### config.mk
export PLATFORM = asap7
export DESIGN_NAME = cam_pixel_rx_flat
export DESIGN_NICKNAME = d
export VERILOG_FILES = /design/src/rtl/cam_pixel_rx_if.sv /design/src/rtl/cam_pixel_rx.sv /design/src/flat_wrapper.sv
export SDC_FILE = /design/constraint.sdc
export NUM_CORES = 1
export LEC_CHECK = 0
export BUFFER_PORTS_ARGS = -buffer_cell BUFx2_ASAP7_75t_R
export CAP_MARGIN = 30
export CORE_MARGIN = 1
export CORE_UTILIZATION = 50
export CORNER = BC
export DETAILED_ROUTE_END_ITERATION = 6
export GPL_ROUTABILITY_DRIVEN = 0
export PLACE_DENSITY = 0.83
export SKIP_CTS_REPAIR_TIMING = 1
export SLEW_MARGIN = 25
export SYNTH_ARGS = -nofsm -noshare
export SYNTH_HDL_FRONTEND = slang
export SYNTH_SLANG_ARGS = --single-unit
export TNS_END_PERCENT = 10
### constraint.sdc
# times in ps, capacitances in fF
create_clock -name clk_i -period 340 [get_ports clk_i]
set_clock_uncertainty 10 [all_clocks]
set_input_delay 68 -clock clk_i [delete_from_list [all_inputs] [get_ports clk_i]]
set_output_delay 68 -clock clk_i [all_outputs]
set_load 1 [all_outputs]
### src/rtl/cam_pixel_rx_if.sv
// Byte link (valid/data/ack four-phase) and pixel stream (valid/ready) of cam_pixel_rx.
interface cam_pixel_rx_if;
   // Four-phase byte link from the camera-FIFO transmitter
   logic        valid;
   logic [7:0]  data;
   logic        ack;
   // Pixel stream towards frame-buffer writers / loopback checkers
   logic [15:0] pix_data;
   logic        pix_valid;
   logic        pix_ready;
   logic        pix_eol;
   logic [9:0]  x_cnt;
   logic [8:0]  y_cnt;

   // Receiver side: consumes bytes, produces pixels
   modport slave (
      input  valid, data, pix_ready,
      output ack, pix_data, pix_valid, pix_eol, x_cnt, y_cnt
   );

   // Environment side: transmitter plus pixel sink
   modport master (
      output valid, data, pix_ready,
      input  ack, pix_data, pix_valid, pix_eol, x_cnt, y_cnt
   );
endinterface

### src/rtl/cam_pixel_rx.sv
// Four-phase byte receiver that pairs bytes into RGB565 pixels (MSB first) and
// streams them with x/y position, end-of-line and end-of-frame markers.
module cam_pixel_rx #(
   parameter int unsigned H_ACTIVE    = 640,
   parameter int unsigned V_ACTIVE    = 480,
   parameter int unsigned SYNC_STAGES = 2
) (
   input  logic            clk_i,
   input  logic            rst_ni,
   cam_pixel_rx_if.slave   bus,
   input  logic            frame_start_i,
   input  logic            err_clr_i,
   output logic            frame_done_o,
   output logic            sync_err_o
);

   localparam logic [9:0] XLast = 10'(H_ACTIVE - 1);
   localparam logic [8:0] YLast = 9'(V_ACTIVE - 1);

   typedef enum logic [0:0] {StIdle, StAck} state_e;

   state_e                 state_q, state_d;
   logic [SYNC_STAGES-1:0] sync_q, sync_d;
   logic [7:0]             hi_q, hi_d;
   logic                   phase_q, phase_d;
   logic [15:0]            pix_data_q, pix_data_d;
   logic                   pix_valid_q, pix_valid_d;
   logic [9:0]             x_q, x_d;
   logic [8:0]             y_q, y_d;
   logic                   frame_done_q, frame_done_d;
   logic                   sync_err_q, sync_err_d;

   logic valid_s;
   logic hs;
   logic eff_phase;

   // Synchroniser for the asynchronous valid from the transmitter
   always_comb begin
      sync_d = {sync_q[SYNC_STAGES-2:0], bus.valid};
   end

   assign valid_s = sync_q[SYNC_STAGES-1];

   // State register for FSM, synchroniser, pairing and output stream
   always_ff @(posedge clk_i or negedge rst_ni) begin
      if (!rst_ni) begin
         state_q      <= StIdle;
         sync_q       <= '0;
         hi_q         <= '0;
         phase_q      <= 1'b0;
         pix_data_q   <= '0;
         pix_valid_q  <= 1'b0;
         x_q          <= '0;
         y_q          <= '0;
         frame_done_q <= 1'b0;
         sync_err_q   <= 1'b0;
      end else begin
         state_q      <= state_d;
         sync_q       <= sync_d;
         hi_q         <= hi_d;
         phase_q      <= phase_d;
         pix_data_q   <= pix_data_d;
         pix_valid_q  <= pix_valid_d;
         x_q          <= x_d;
         y_q          <= y_d;
         frame_done_q <= frame_done_d;
         sync_err_q   <= sync_err_d;
      end
   end

   // Next state: stream handshake, frame alignment, then byte acceptance
   always_comb begin
      state_d      = state_q;
      hi_d         = hi_q;
      phase_d      = phase_q;
      pix_data_d   = pix_data_q;
      pix_valid_d  = pix_valid_q;
      x_d          = x_q;
      y_d          = y_q;
      frame_done_d = 1'b0;
      sync_err_d   = sync_err_q & ~err_clr_i;

      hs        = pix_valid_q & bus.pix_ready;
      // A byte taken alongside frame_start is the first byte of the new frame
      eff_phase = phase_q & ~frame_start_i;

      if (hs) begin
         pix_valid_d = 1'b0;
         if (x_q == XLast) begin
            x_d = '0;
            if (y_q == YLast) begin
               y_d          = '0;
               frame_done_d = 1'b1;
            end else begin
               y_d = y_q + 9'd1;
            end
         end else begin
            x_d = x_q + 10'd1;
         end
      end

      // Misalignment is judged after any completing handshake, so a frame that
      // ends exactly on frame_start is clean
      if (frame_start_i) begin
         if (phase_q || (x_d != '0) || (y_d != '0) || pix_valid_d) begin
            sync_err_d = 1'b1;
         end
         phase_d      = 1'b0;
         x_d          = '0;
         y_d          = '0;
         pix_valid_d  = 1'b0;
         frame_done_d = 1'b0;
      end

      case (state_q)
         StIdle: begin
            // Second byte waits until the output register is free
            if (valid_s && (!eff_phase || !pix_valid_q || bus.pix_ready)) begin
               state_d = StAck;
               if (!eff_phase) begin
                  hi_d    = bus.data;
                  phase_d = 1'b1;
               end else begin
                  pix_data_d  = {hi_q, bus.data};
                  pix_valid_d = 1'b1;
                  phase_d     = 1'b0;
               end
            end
         end
         StAck: begin
            if (!valid_s) begin
               state_d = StIdle;
            end
         end
         default: state_d = StIdle;
      endcase
   end

   assign bus.ack       = (state_q == StAck);
   assign bus.pix_data  = pix_data_q;
   assign bus.pix_valid = pix_valid_q;
   assign bus.pix_eol   = (x_q == XLast);
   assign bus.x_cnt     = x_q;
   assign bus.y_cnt     = y_q;
   assign frame_done_o  = frame_done_q;
   assign sync_err_o    = sync_err_q;

endmodule

### src/flat_wrapper.sv
// flat-port wrapper written by rule: the top's interface ports become plain ports
module cam_pixel_rx_flat 
#(
   parameter int unsigned H_ACTIVE    = 640,
   parameter int unsigned V_ACTIVE    = 480,
   parameter int unsigned SYNC_STAGES = 2
)
  (clk_i, rst_ni, frame_start_i, err_clr_i, frame_done_o, sync_err_o, bus_valid, bus_data, bus_pix_ready, bus_ack, bus_pix_data, bus_pix_valid, bus_pix_eol, bus_x_cnt, bus_y_cnt);
  cam_pixel_rx_if bus_i ();
  input  logic clk_i;
  input  logic rst_ni;
  input  logic frame_start_i;
  input  logic err_clr_i;
  output logic frame_done_o;
  output logic sync_err_o;
  input wire logic [$bits(bus_i.valid)-1:0] bus_valid;
  input wire logic [$bits(bus_i.data)-1:0] bus_data;
  input wire logic [$bits(bus_i.pix_ready)-1:0] bus_pix_ready;
  output wire logic [$bits(bus_i.ack)-1:0] bus_ack;
  output wire logic [$bits(bus_i.pix_data)-1:0] bus_pix_data;
  output wire logic [$bits(bus_i.pix_valid)-1:0] bus_pix_valid;
  output wire logic [$bits(bus_i.pix_eol)-1:0] bus_pix_eol;
  output wire logic [$bits(bus_i.x_cnt)-1:0] bus_x_cnt;
  output wire logic [$bits(bus_i.y_cnt)-1:0] bus_y_cnt;
  assign bus_i.valid = bus_valid;
  assign bus_i.data = bus_data;
  assign bus_i.pix_ready = bus_pix_ready;
  assign bus_ack = bus_i.ack;
  assign bus_pix_data = bus_i.pix_data;
  assign bus_pix_valid = bus_i.pix_valid;
  assign bus_pix_eol = bus_i.pix_eol;
  assign bus_x_cnt = bus_i.x_cnt;
  assign bus_y_cnt = bus_i.y_cnt;
  cam_pixel_rx #(.H_ACTIVE(H_ACTIVE), .V_ACTIVE(V_ACTIVE), .SYNC_STAGES(SYNC_STAGES)) u_core (.clk_i(clk_i), .rst_ni(rst_ni), .bus(bus_i), .frame_start_i(frame_start_i), .err_clr_i(err_clr_i), .frame_done_o(frame_done_o), .sync_err_o(sync_err_o));
endmodule
==> impl_metrics.toml, run 1 <==
[synthesis]
synth_cells = 269
ys_seq_elements = 50
synthDistinctLibCells = 32
synth_area_per_cell_um2 = 0.142
synthArstFlopShare_pct = 100
synth_flop_cell = "DFFASRHQNx1"
synth_warnings = 1
yosysSeqAreaShare_pct = 49.8
syn_area_um2 = 38.1

[sta]
fmax_ghz = 3.54
tightest_slew_ps = 161
layout_worst_path_cycle_share_pct = 83.1
finalSetupViolations = 0
relSlewSlack_pct = 49.8
setup_tns_ps = 0
slew_violations = 0
period_needed_ps = 282
hold_viol_final = 0
rsz0062_at_grt = "false"

[worst_setup_path]
crit_path_start_kind = "register"
timing.rr.start = "u_core.bus.x_cnt[2]"
crit_fanout = 9
cp_num_cells = 7
ff2ff_setup_slack_ps = 58
critical_path_arrival_ps = 310
cp-startpoint = "u_core.bus.x_cnt[2]"
r2r_end = "u_core.sync_err_o"
path_buf_inv = 0
crit_slowest_cell = "OR5x1"
crit_type = "reg2reg"
crit_family = "simple AND/OR/NAND/NOR gates"
reg2regPathDepth = 7
worstSetupEndpointType = "register"
cp-endpoint = "u_core.sync_err_o"
path_cells = "OR2x2 -> OR5x1 -> OR5x1 -> XNOR2x1 -> AND5x1 -> AND5x1 -> OAI21x1"
critPathRequiredTime_ps = 368
critPathMaxStageDelay_ps = 57

[pwr]
ir_drop_mv = 3.53
seq_power_share_pct = 49.4
power.switching_uw = 135
pwr_density_cell_mw_per_mm2 = 9390
p_int_uw = 295
p_comb_share_pct = 24.1
leakagePower_nw = 21.6
totalPowerFinal_uw = 430
pwr-share-clk_pct = 26.5
switching_share_pct = 31.4

[floorplanning]
die_area_um2 = 115
die_x_um = 10.7
row_count = 32
design.core.area_um2 = 75.1
top_level_ports = 54
die_h_um = 10.7
start_util_pct = 50.7

[detailed_routing]
drtIter0Drc = 36
m3_length_um = 354
dr.pass1.iters = 4
drt-m2-wl_um = 248
viasPerCell = 6.16
drt_wl_total_um = 692
vias = 2660
ant_nets = 0
wl_per_cell_um = 1.60
wl_m4_um = 58
drc_errors = 0

[placement]
hpwlAfterDp_um = 541
place_area_um2 = 45.1
io_buffers = 53

[global_routing]
grt_max_degree = 51
grt_pass1_vias = 2567
grt_pass1_wl_um = 1150
grt_overflow = 0
grt_util_all_layers_pct = 7.86

[cells_and_area]
num-nets-final = 382
drive_gt1_share_pct = 32.1
fin_area_um2 = 45.8
diodes = 0
syn_to_final_growth_pct = 20.3

[worst_hold_path]
hold_path_class = "in2reg"
whs_path_depth = 1

[clock_tree]
clk_latency_ps = 42
cts.sink_count = 50
clk_pin_slew_ps = 34
cts.path.max_buffers = 2
cts_buffers = 5
cts_tree = "done"
htreeDepth = 2
root_buffer = "BUFx2"

[status]
outcome = "finished clean"

[job]
max_cap_viol_count = 0
-- worst register-to-register path, stage by stage (launching register included) --
cell and delay (ps):
DFFASRHQNx1 56, OR2x2 26, OR5x1 58, OR5x1 43
XNOR2x1 14, AND5x1 32, AND5x1 32, OAI21x1 8
-- metal layers --
metal / share of wire, % / track usage [%]
M5: 4.3 / 2.51
M6: 0 / 0
M3: 51 / 16.2
M4: 8.4 / 2.49
M7: 0 / 0
M2: 36 / 17.4
-- cells in the final DEF, fill, tap and decap left out, types with 2 or more instances in the layout --
| cell | Yosys | layout |
|---|---|---|
| BUFx2 | 9 | 58 |
| AOI21x1 | 2 | 2 |
| OR3x1 | 8 | 8 |
| DFFASRHQNx1 | 50 | 50 |
| AND5x1 | 2 | 2 |
| OA21x2 | 19 | 19 |
| AND2x2 | 14 | 14 |
| OR4x1 | 9 | 9 |
| OR2x2 | 6 | 6 |
| AO21x1 | 18 | 18 |
| OR5x1 | 6 | 6 |
| NOR2x1 | 24 | 24 |
| XNOR2x2 | 6 | 6 |
| AND3x1 | 9 | 9 |
| OA211x2 | 3 | 3 |
| AND4x1 | 2 | 2 |
| OR3x2 | 2 | 2 |
| OAI21x1 | 5 | 5 |
| OA22x2 | 2 | 2 |
| NAND2x1 | 14 | 14 |
| INVx1 | 47 | 47 |
| TIEHIx1 | 1 | 50 |
-- Yosys cell counts, types with 5 or more instances --
| master | instances | area (µm²) |
|---|---|---|
| AND2x2 | 14 | 1.22 |
| AND3x1 | 9 | 0.787 |
| AO21x1 | 18 | 1.57 |
| BUFx2 | 9 | 0.656 |
| DFFASRHQNx1 | 50 | 19.0 |
| INVx1 | 47 | 2.06 |
| NAND2x1 | 14 | 1.22 |
| NOR2x1 | 24 | 2.10 |
| OA21x2 | 19 | 1.94 |
| OAI21x1 | 5 | 0.583 |
| OR2x2 | 6 | 0.525 |
| OR3x1 | 8 | 0.700 |
| OR4x1 | 9 | 0.919 |
| OR5x1 | 6 | 0.700 |
| XNOR2x2 | 6 | 0.962 |
-- registers in the layout (all words and copies together), names as in the netlist --
register / flops
u_core.phase_q: 1
u_core.bus.y_cnt: 9
u_core.sync_q: 2
u_core.sync_err_o: 1
u_core.frame_done_o: 1
u_core.bus.pix_valid: 1
u_core.bus.pix_data: 16
u_core.bus.ack: 1
u_core.hi_q: 8
u_core.bus.x_cnt: 10
-- through the flow --
step	util [%]	hold WS [ps]	cells	setup slack [ps]
6_report	60.9	12.0	432	57.5
4_1_cts	60.9	11.1	432	59.1
5_1_grt	60.9	8.30	432	50.9
3_3_place_gp	60.0	21.6	425	49.9
3_5_place_dp	60.0	21.5	425	45.6
2_1_floorplan	-	20.8	318	83.8
-- worst min-delay path by stage --
| stage | slack [ps] | to | start |
|---|---|---|---|
| 3_3_place_gp | 22 | u_core.sync_q[1] | u_core.sync_q[0] |
| 5_1_grt | 8 | u_core.sync_q[0] | bus_valid |
| 2_1_floorplan | 21 | u_core.sync_q[1] | u_core.sync_q[0] |
| 3_5_place_dp | 21 | u_core.sync_q[1] | u_core.sync_q[0] |
| 6_report | 12 | u_core.sync_q[0] | bus_valid |
| 4_1_cts | 11 | u_core.sync_q[0] | bus_valid |
-- kinds of logic (layout without fill, tap and decap cells) --
family,count (synthesis),count (layout),share of synthesized area (%)
compound gates,52,52,14.2
xor+xnor,7,7,2.99
buf+inv,59,109,8.04
flops,50,50,49.8
other cells,1,50,0.115
simple gates,100,100,24.9
-- final cells by class --
cell class              count  area [µm²]
fillers                   414        29.3
flip-flops and latches     50        19.0
multi-input cells         159        16.0
repair buffers             54        3.95
tie cells                  50        2.19
inverters                  48        2.11
well taps                  64        1.87
clock buffers               6       0.598
clock inverters             1       0.102
-- power by group through the flow --
| stage | clock network (mW) | registers (mW) | logic, mW |
|---|---|---|---|
| 2_1_floorplan | 0 | 0.216 | 0.0668 |
| 3_5_place_dp | 0 | 0.218 | 0.104 |
| 6_report | 0.114 | 0.212 | 0.103 |
| 3_3_place_gp | 0 | 0.217 | 0.103 |
| 5_1_grt | 0.121 | 0.214 | 0.110 |
| 4_1_cts | 0.115 | 0.213 | 0.105 |
Note: power is estimated with default switching activity, not from simulation.
==> run 2, diff against run 1 <==
Clock period 340 ps to 260 ps, I/O delays scaled along.
==> impl_metrics.toml, run 2 (synthesis gave the netlist of run 1 again) <==
[cells_and_area]
drive_gt1_share_pct = 35.6
final_cell_mix = "BUFx2, DFFASRHQNx1, TIEHIx1"
syn_to_final_growth_pct = 25.2
diodes = 0
num-nets-final = 401
final_cells = 452
layout_commonest_cell = "BUFx2"
fin_util_pct = 63.5
largest_register_ff_count = 16

[sta]
layout_worst_path_cycle_share_pct = 97.9
setup_tns_ps = 0
holdWs_ps = 7.02
hold_viol_final = 0
fmax_ghz = 3.93
tightest_slew_ps = 168
slew_violations = 0
finalSetupViolations = 0
relSlewSlack_pct = 47.5
period_needed_ps = 255
finalWorstSetupSlack_ps = 5.37
rsz0062_at_grt = "false"

[worst_setup_path]
critical_path_arrival_ps = 277
crit_type = "reg2reg"
crit_family = "simple AND/OR/NAND/NOR gates"
crit_slowest_cell = "DFFASRHQNx1"
path_cells = "OR2x2 -> OR5x1 -> BUFx3 -> OR5x1 -> OA21x2 -> OA22x2 -> AND5x1 -> OAI21x1"
crit_fanout = 6
path_buf_inv = 1
crit_path_start_kind = "register"
critPathMaxStageDelay_ps = 48
cp_common_cell = "OR5x1"
critPathRequiredTime_ps = 282
worstSetupEndpointType = "register"

[global_routing]
grt_pass1_vias = 2661
grt_overflow = 0
grt_util_all_layers_pct = 7.87
grt_max_degree = 51
grt_pass1_wl_um = 1160

[floorplanning]
die_x_um = 10.7
row_count = 32
die_h_um = 10.7
die_area_um2 = 115
start_util_pct = 50.7
design.core.area_um2 = 75.1
top_level_ports = 54

[detailed_routing]
wl_per_cell_um = 1.56
drt_wl_total_um = 704
viasPerCell = 6.26
dr.pass1.iters = 2
drtIter0Drc = 65
drt-m2-wl_um = 248
drc_errors = 0
m3_length_um = 352
ant_nets = 0
vias = 2831
wl_m4_um = 70

[placement]
dp_slack_ps = 7.33
io_buffers = 53
hpwlAfterDp_um = 553
dp_cells = 443

[clock_tree]
cts_tree = "done"
cts.path.max_buffers = 2
htreeDepth = 2
root_buffer = "BUFx2"
clk_pin_slew_ps = 35
clk_latency_ps = 43
cts.sink_count = 50
cts_buffers = 5

[pwr]
ir_drop_mv = 3.98
leakagePower_nw = 24.1
pwr_density_cell_mw_per_mm2 = 11800

[status]
outcome = "finished clean"

[job]
max_cap_viol_count = 0

[worst_hold_path]
hold_path_class = "in2reg"
## run 2: worst paths after layout
kind,start,end,slack [ps],cells after the start
worst max-delay path,u_core.bus.x_cnt[0],u_core.sync_err_o,5,8
worst min-delay path,bus_valid,u_core.sync_q[0],7,2
worst max register to register,u_core.bus.x_cnt[0],u_core.sync_err_o,5,8
worst min register to register,u_core.sync_q[0],u_core.sync_q[1],22,1
max in group asynchronous,rst_ni,u_core.bus.y_cnt[6],180,1
min in group asynchronous,rst_ni,u_core.bus.x_cnt[1],19,1
## run 2: layout make-up
type                       count  area [µm²]
tie                           50        2.19
inverter                      48        2.11
sequential                    50        19.0
fill                         427        27.5
clock buffer                   6       0.539
clock inverter                 2       0.394
timing repair buffer          73        5.60
tap                           64        1.87
multi-input combinational    159        16.0
## run 2: power breakdown
group | leakage [nW] | switching (mW) | internal [mW] | total (mW)
combinational | 18.1 | 0.0679 | 0.0709 | 0.139
clock | 0.513 | 0.0961 | 0.0503 | 0.146
sequential | 5.47 | 0.0171 | 0.260 | 0.277
total | 24.1 | 0.181 | 0.382 | 0.563
## run 2: layer usage
layer	up-vias	part of all wire, %	track usage [%]
M7	-	0	0
M6	0	0	0
M5	0	4.8	2.48
M4	44	9.9	2.60
M3	192	50	16.1
M2	1534	35	17.4
M1	1061	-	-
## run 2: through the flow
| stage | power, mW | cell area [µm²] |
|---|---|---|
| floorplan | 0.370 | 40.2 |
| global placement | 0.421 | 46.7 |
| detailed placement | 0.424 | 46.7 |
| CTS | 0.566 | 47.6 |
| global route | 0.583 | 47.7 |
| finish | 0.563 | 47.7 |
==> run 3, diff against run 2 <==
Clock period 260 ps to 320 ps, I/O delays scaled along.
==> impl_metrics.toml, run 3 (synthesis gave the netlist of run 1 again) <==
[placement]
io_buffers = 53
hpwlAfterDp_um = 528
place_area_um2 = 45.1
dp_slack_ps = 30.3

[detailed_routing]
vias = 2684
drtIter0Drc = 71
drc_errors = 0
drt-m2-wl_um = 237
dr.pass1.iters = 4
top_layer_used = "M5"
drt_wl_total_um = 678
ant_nets = 0
wl_m4_um = 72
viasPerCell = 6.20
m3_length_um = 333
wl_per_cell_um = 1.57

[worst_hold_path]
hold_path_class = "in2reg"
holdCritStartpoint = "bus_valid"
whs_path_depth = 1
hold_path_end = "u_core.sync_q[0]"

[worst_setup_path]
r2r_end = "u_core.sync_err_o"
ff2ff_setup_slack_ps = 40
timing.rr.start = "u_core.bus.x_cnt[2]"
critPathMaxStageDelay_ps = 57
reg2regPathDepth = 7
crit_path_start_kind = "register"
path_cells = "OR2x2 -> OR5x1 -> OR5x1 -> XNOR2x1 -> AND5x1 -> AND5x1 -> OAI21x1"
cp-startpoint = "u_core.bus.x_cnt[2]"
critPathRequiredTime_ps = 352
crit_family = "simple AND/OR/NAND/NOR gates"
worstSetupEndpointType = "register"
critical_path_arrival_ps = 311
path_buf_inv = 0
crit_fanout = 9
crit_slowest_cell = "OR5x1"
crit_type = "reg2reg"

[global_routing]
grt_pass1_vias = 2481
grt_pass1_wl_um = 1120
grt_max_degree = 51
grt_util_all_layers_pct = 7.61
grt_overflow = 0

[cells_and_area]
syn_to_final_growth_pct = 20.5
fin_area_um2 = 45.9
drive_gt1_share_pct = 32.2
layout_commonest_cell = "BUFx2"
num-nets-final = 382
seq_area_um2 = 19.0
fillers = 437
diodes = 0
multi_input_area_um2 = 16.0
largest_register_ff_count = 16
final_cell_mix = "BUFx2, DFFASRHQNx1, TIEHIx1"

[sta]
layout_worst_path_cycle_share_pct = 87.4
slew_violations = 0
tightest_slew_ps = 159
rsz0062_at_grt = "false"
period_needed_ps = 280
finalWorstSetupSlack_ps = 40.3
fmax_ghz = 3.58
relSlewSlack_pct = 50.2
hold_viol_final = 0
setup_tns_ps = 0
finalSetupViolations = 0

[clock_tree]
clk_pin_slew_ps = 34
clk_latency_ps = 43
htreeDepth = 2
cts.path.max_buffers = 2
cts_tree = "done"
cts_buffers = 5
root_buffer = "BUFx2"
cts.sink_count = 50

[floorplanning]
design.core.area_um2 = 75.1
top_level_ports = 54
die_x_um = 10.7
die_area_um2 = 115
start_util_pct = 50.7
row_count = 32
die_h_um = 10.7

[pwr]
ir_drop_mv = 3.33
pwr_density_cell_mw_per_mm2 = 10100
totalPowerFinal_uw = 461
leakagePower_nw = 21.6

[status]
outcome = "finished clean"

[job]
max_cap_viol_count = 0
## run 3: metal layers
metal	vias to the layer above	global-route usage, %
M1	1023	-
M2	1457	17.1
M3	165	14.9
M4	39	2.96
M5	0	2.63
M6	0	0
M7	-	0
## run 3: how the worst max path moves through the flow
stage | endpoint | slack, ps | depth (start not counted)
floorplan | u_core.sync_err_o | 64 | 8
global placement | u_core.sync_err_o | 34 | 8
detailed placement | u_core.sync_err_o | 30 | 8
CTS | u_core.sync_err_o | 43 | 7
global route | u_core.sync_err_o | 34 | 7
finish | u_core.sync_err_o | 40 | 7
## run 3: through the flow
stage / util [%] / cells / hold slack, ps
floorplan: - / 318 / 20.8
global placement: 60.0 / 425 / 21.6
detailed placement: 60.0 / 425 / 21.6
CTS: 61.0 / 433 / 6.92
global route: 61.0 / 433 / 4.58
finish: 61.0 / 433 / 7.59
## run 3: final cells by class
type,instances,area share [%]
Sequential cell,50,41.3
Inverter,48,4.61
Clock buffer,6,1.30
Clock inverter,2,0.382
Multi-Input combinational cell,159,34.9
Timing Repair Buffer,54,8.62
Tie cell,50,4.77
Tap cell,64,4.07
## run 3: where the power goes
part | internal [mW] | switching (mW)
Combinational | 0.0558 | 0.0544
Sequential | 0.212 | 0.0140
Clock | 0.0476 | 0.0776
Total | 0.315 | 0.146
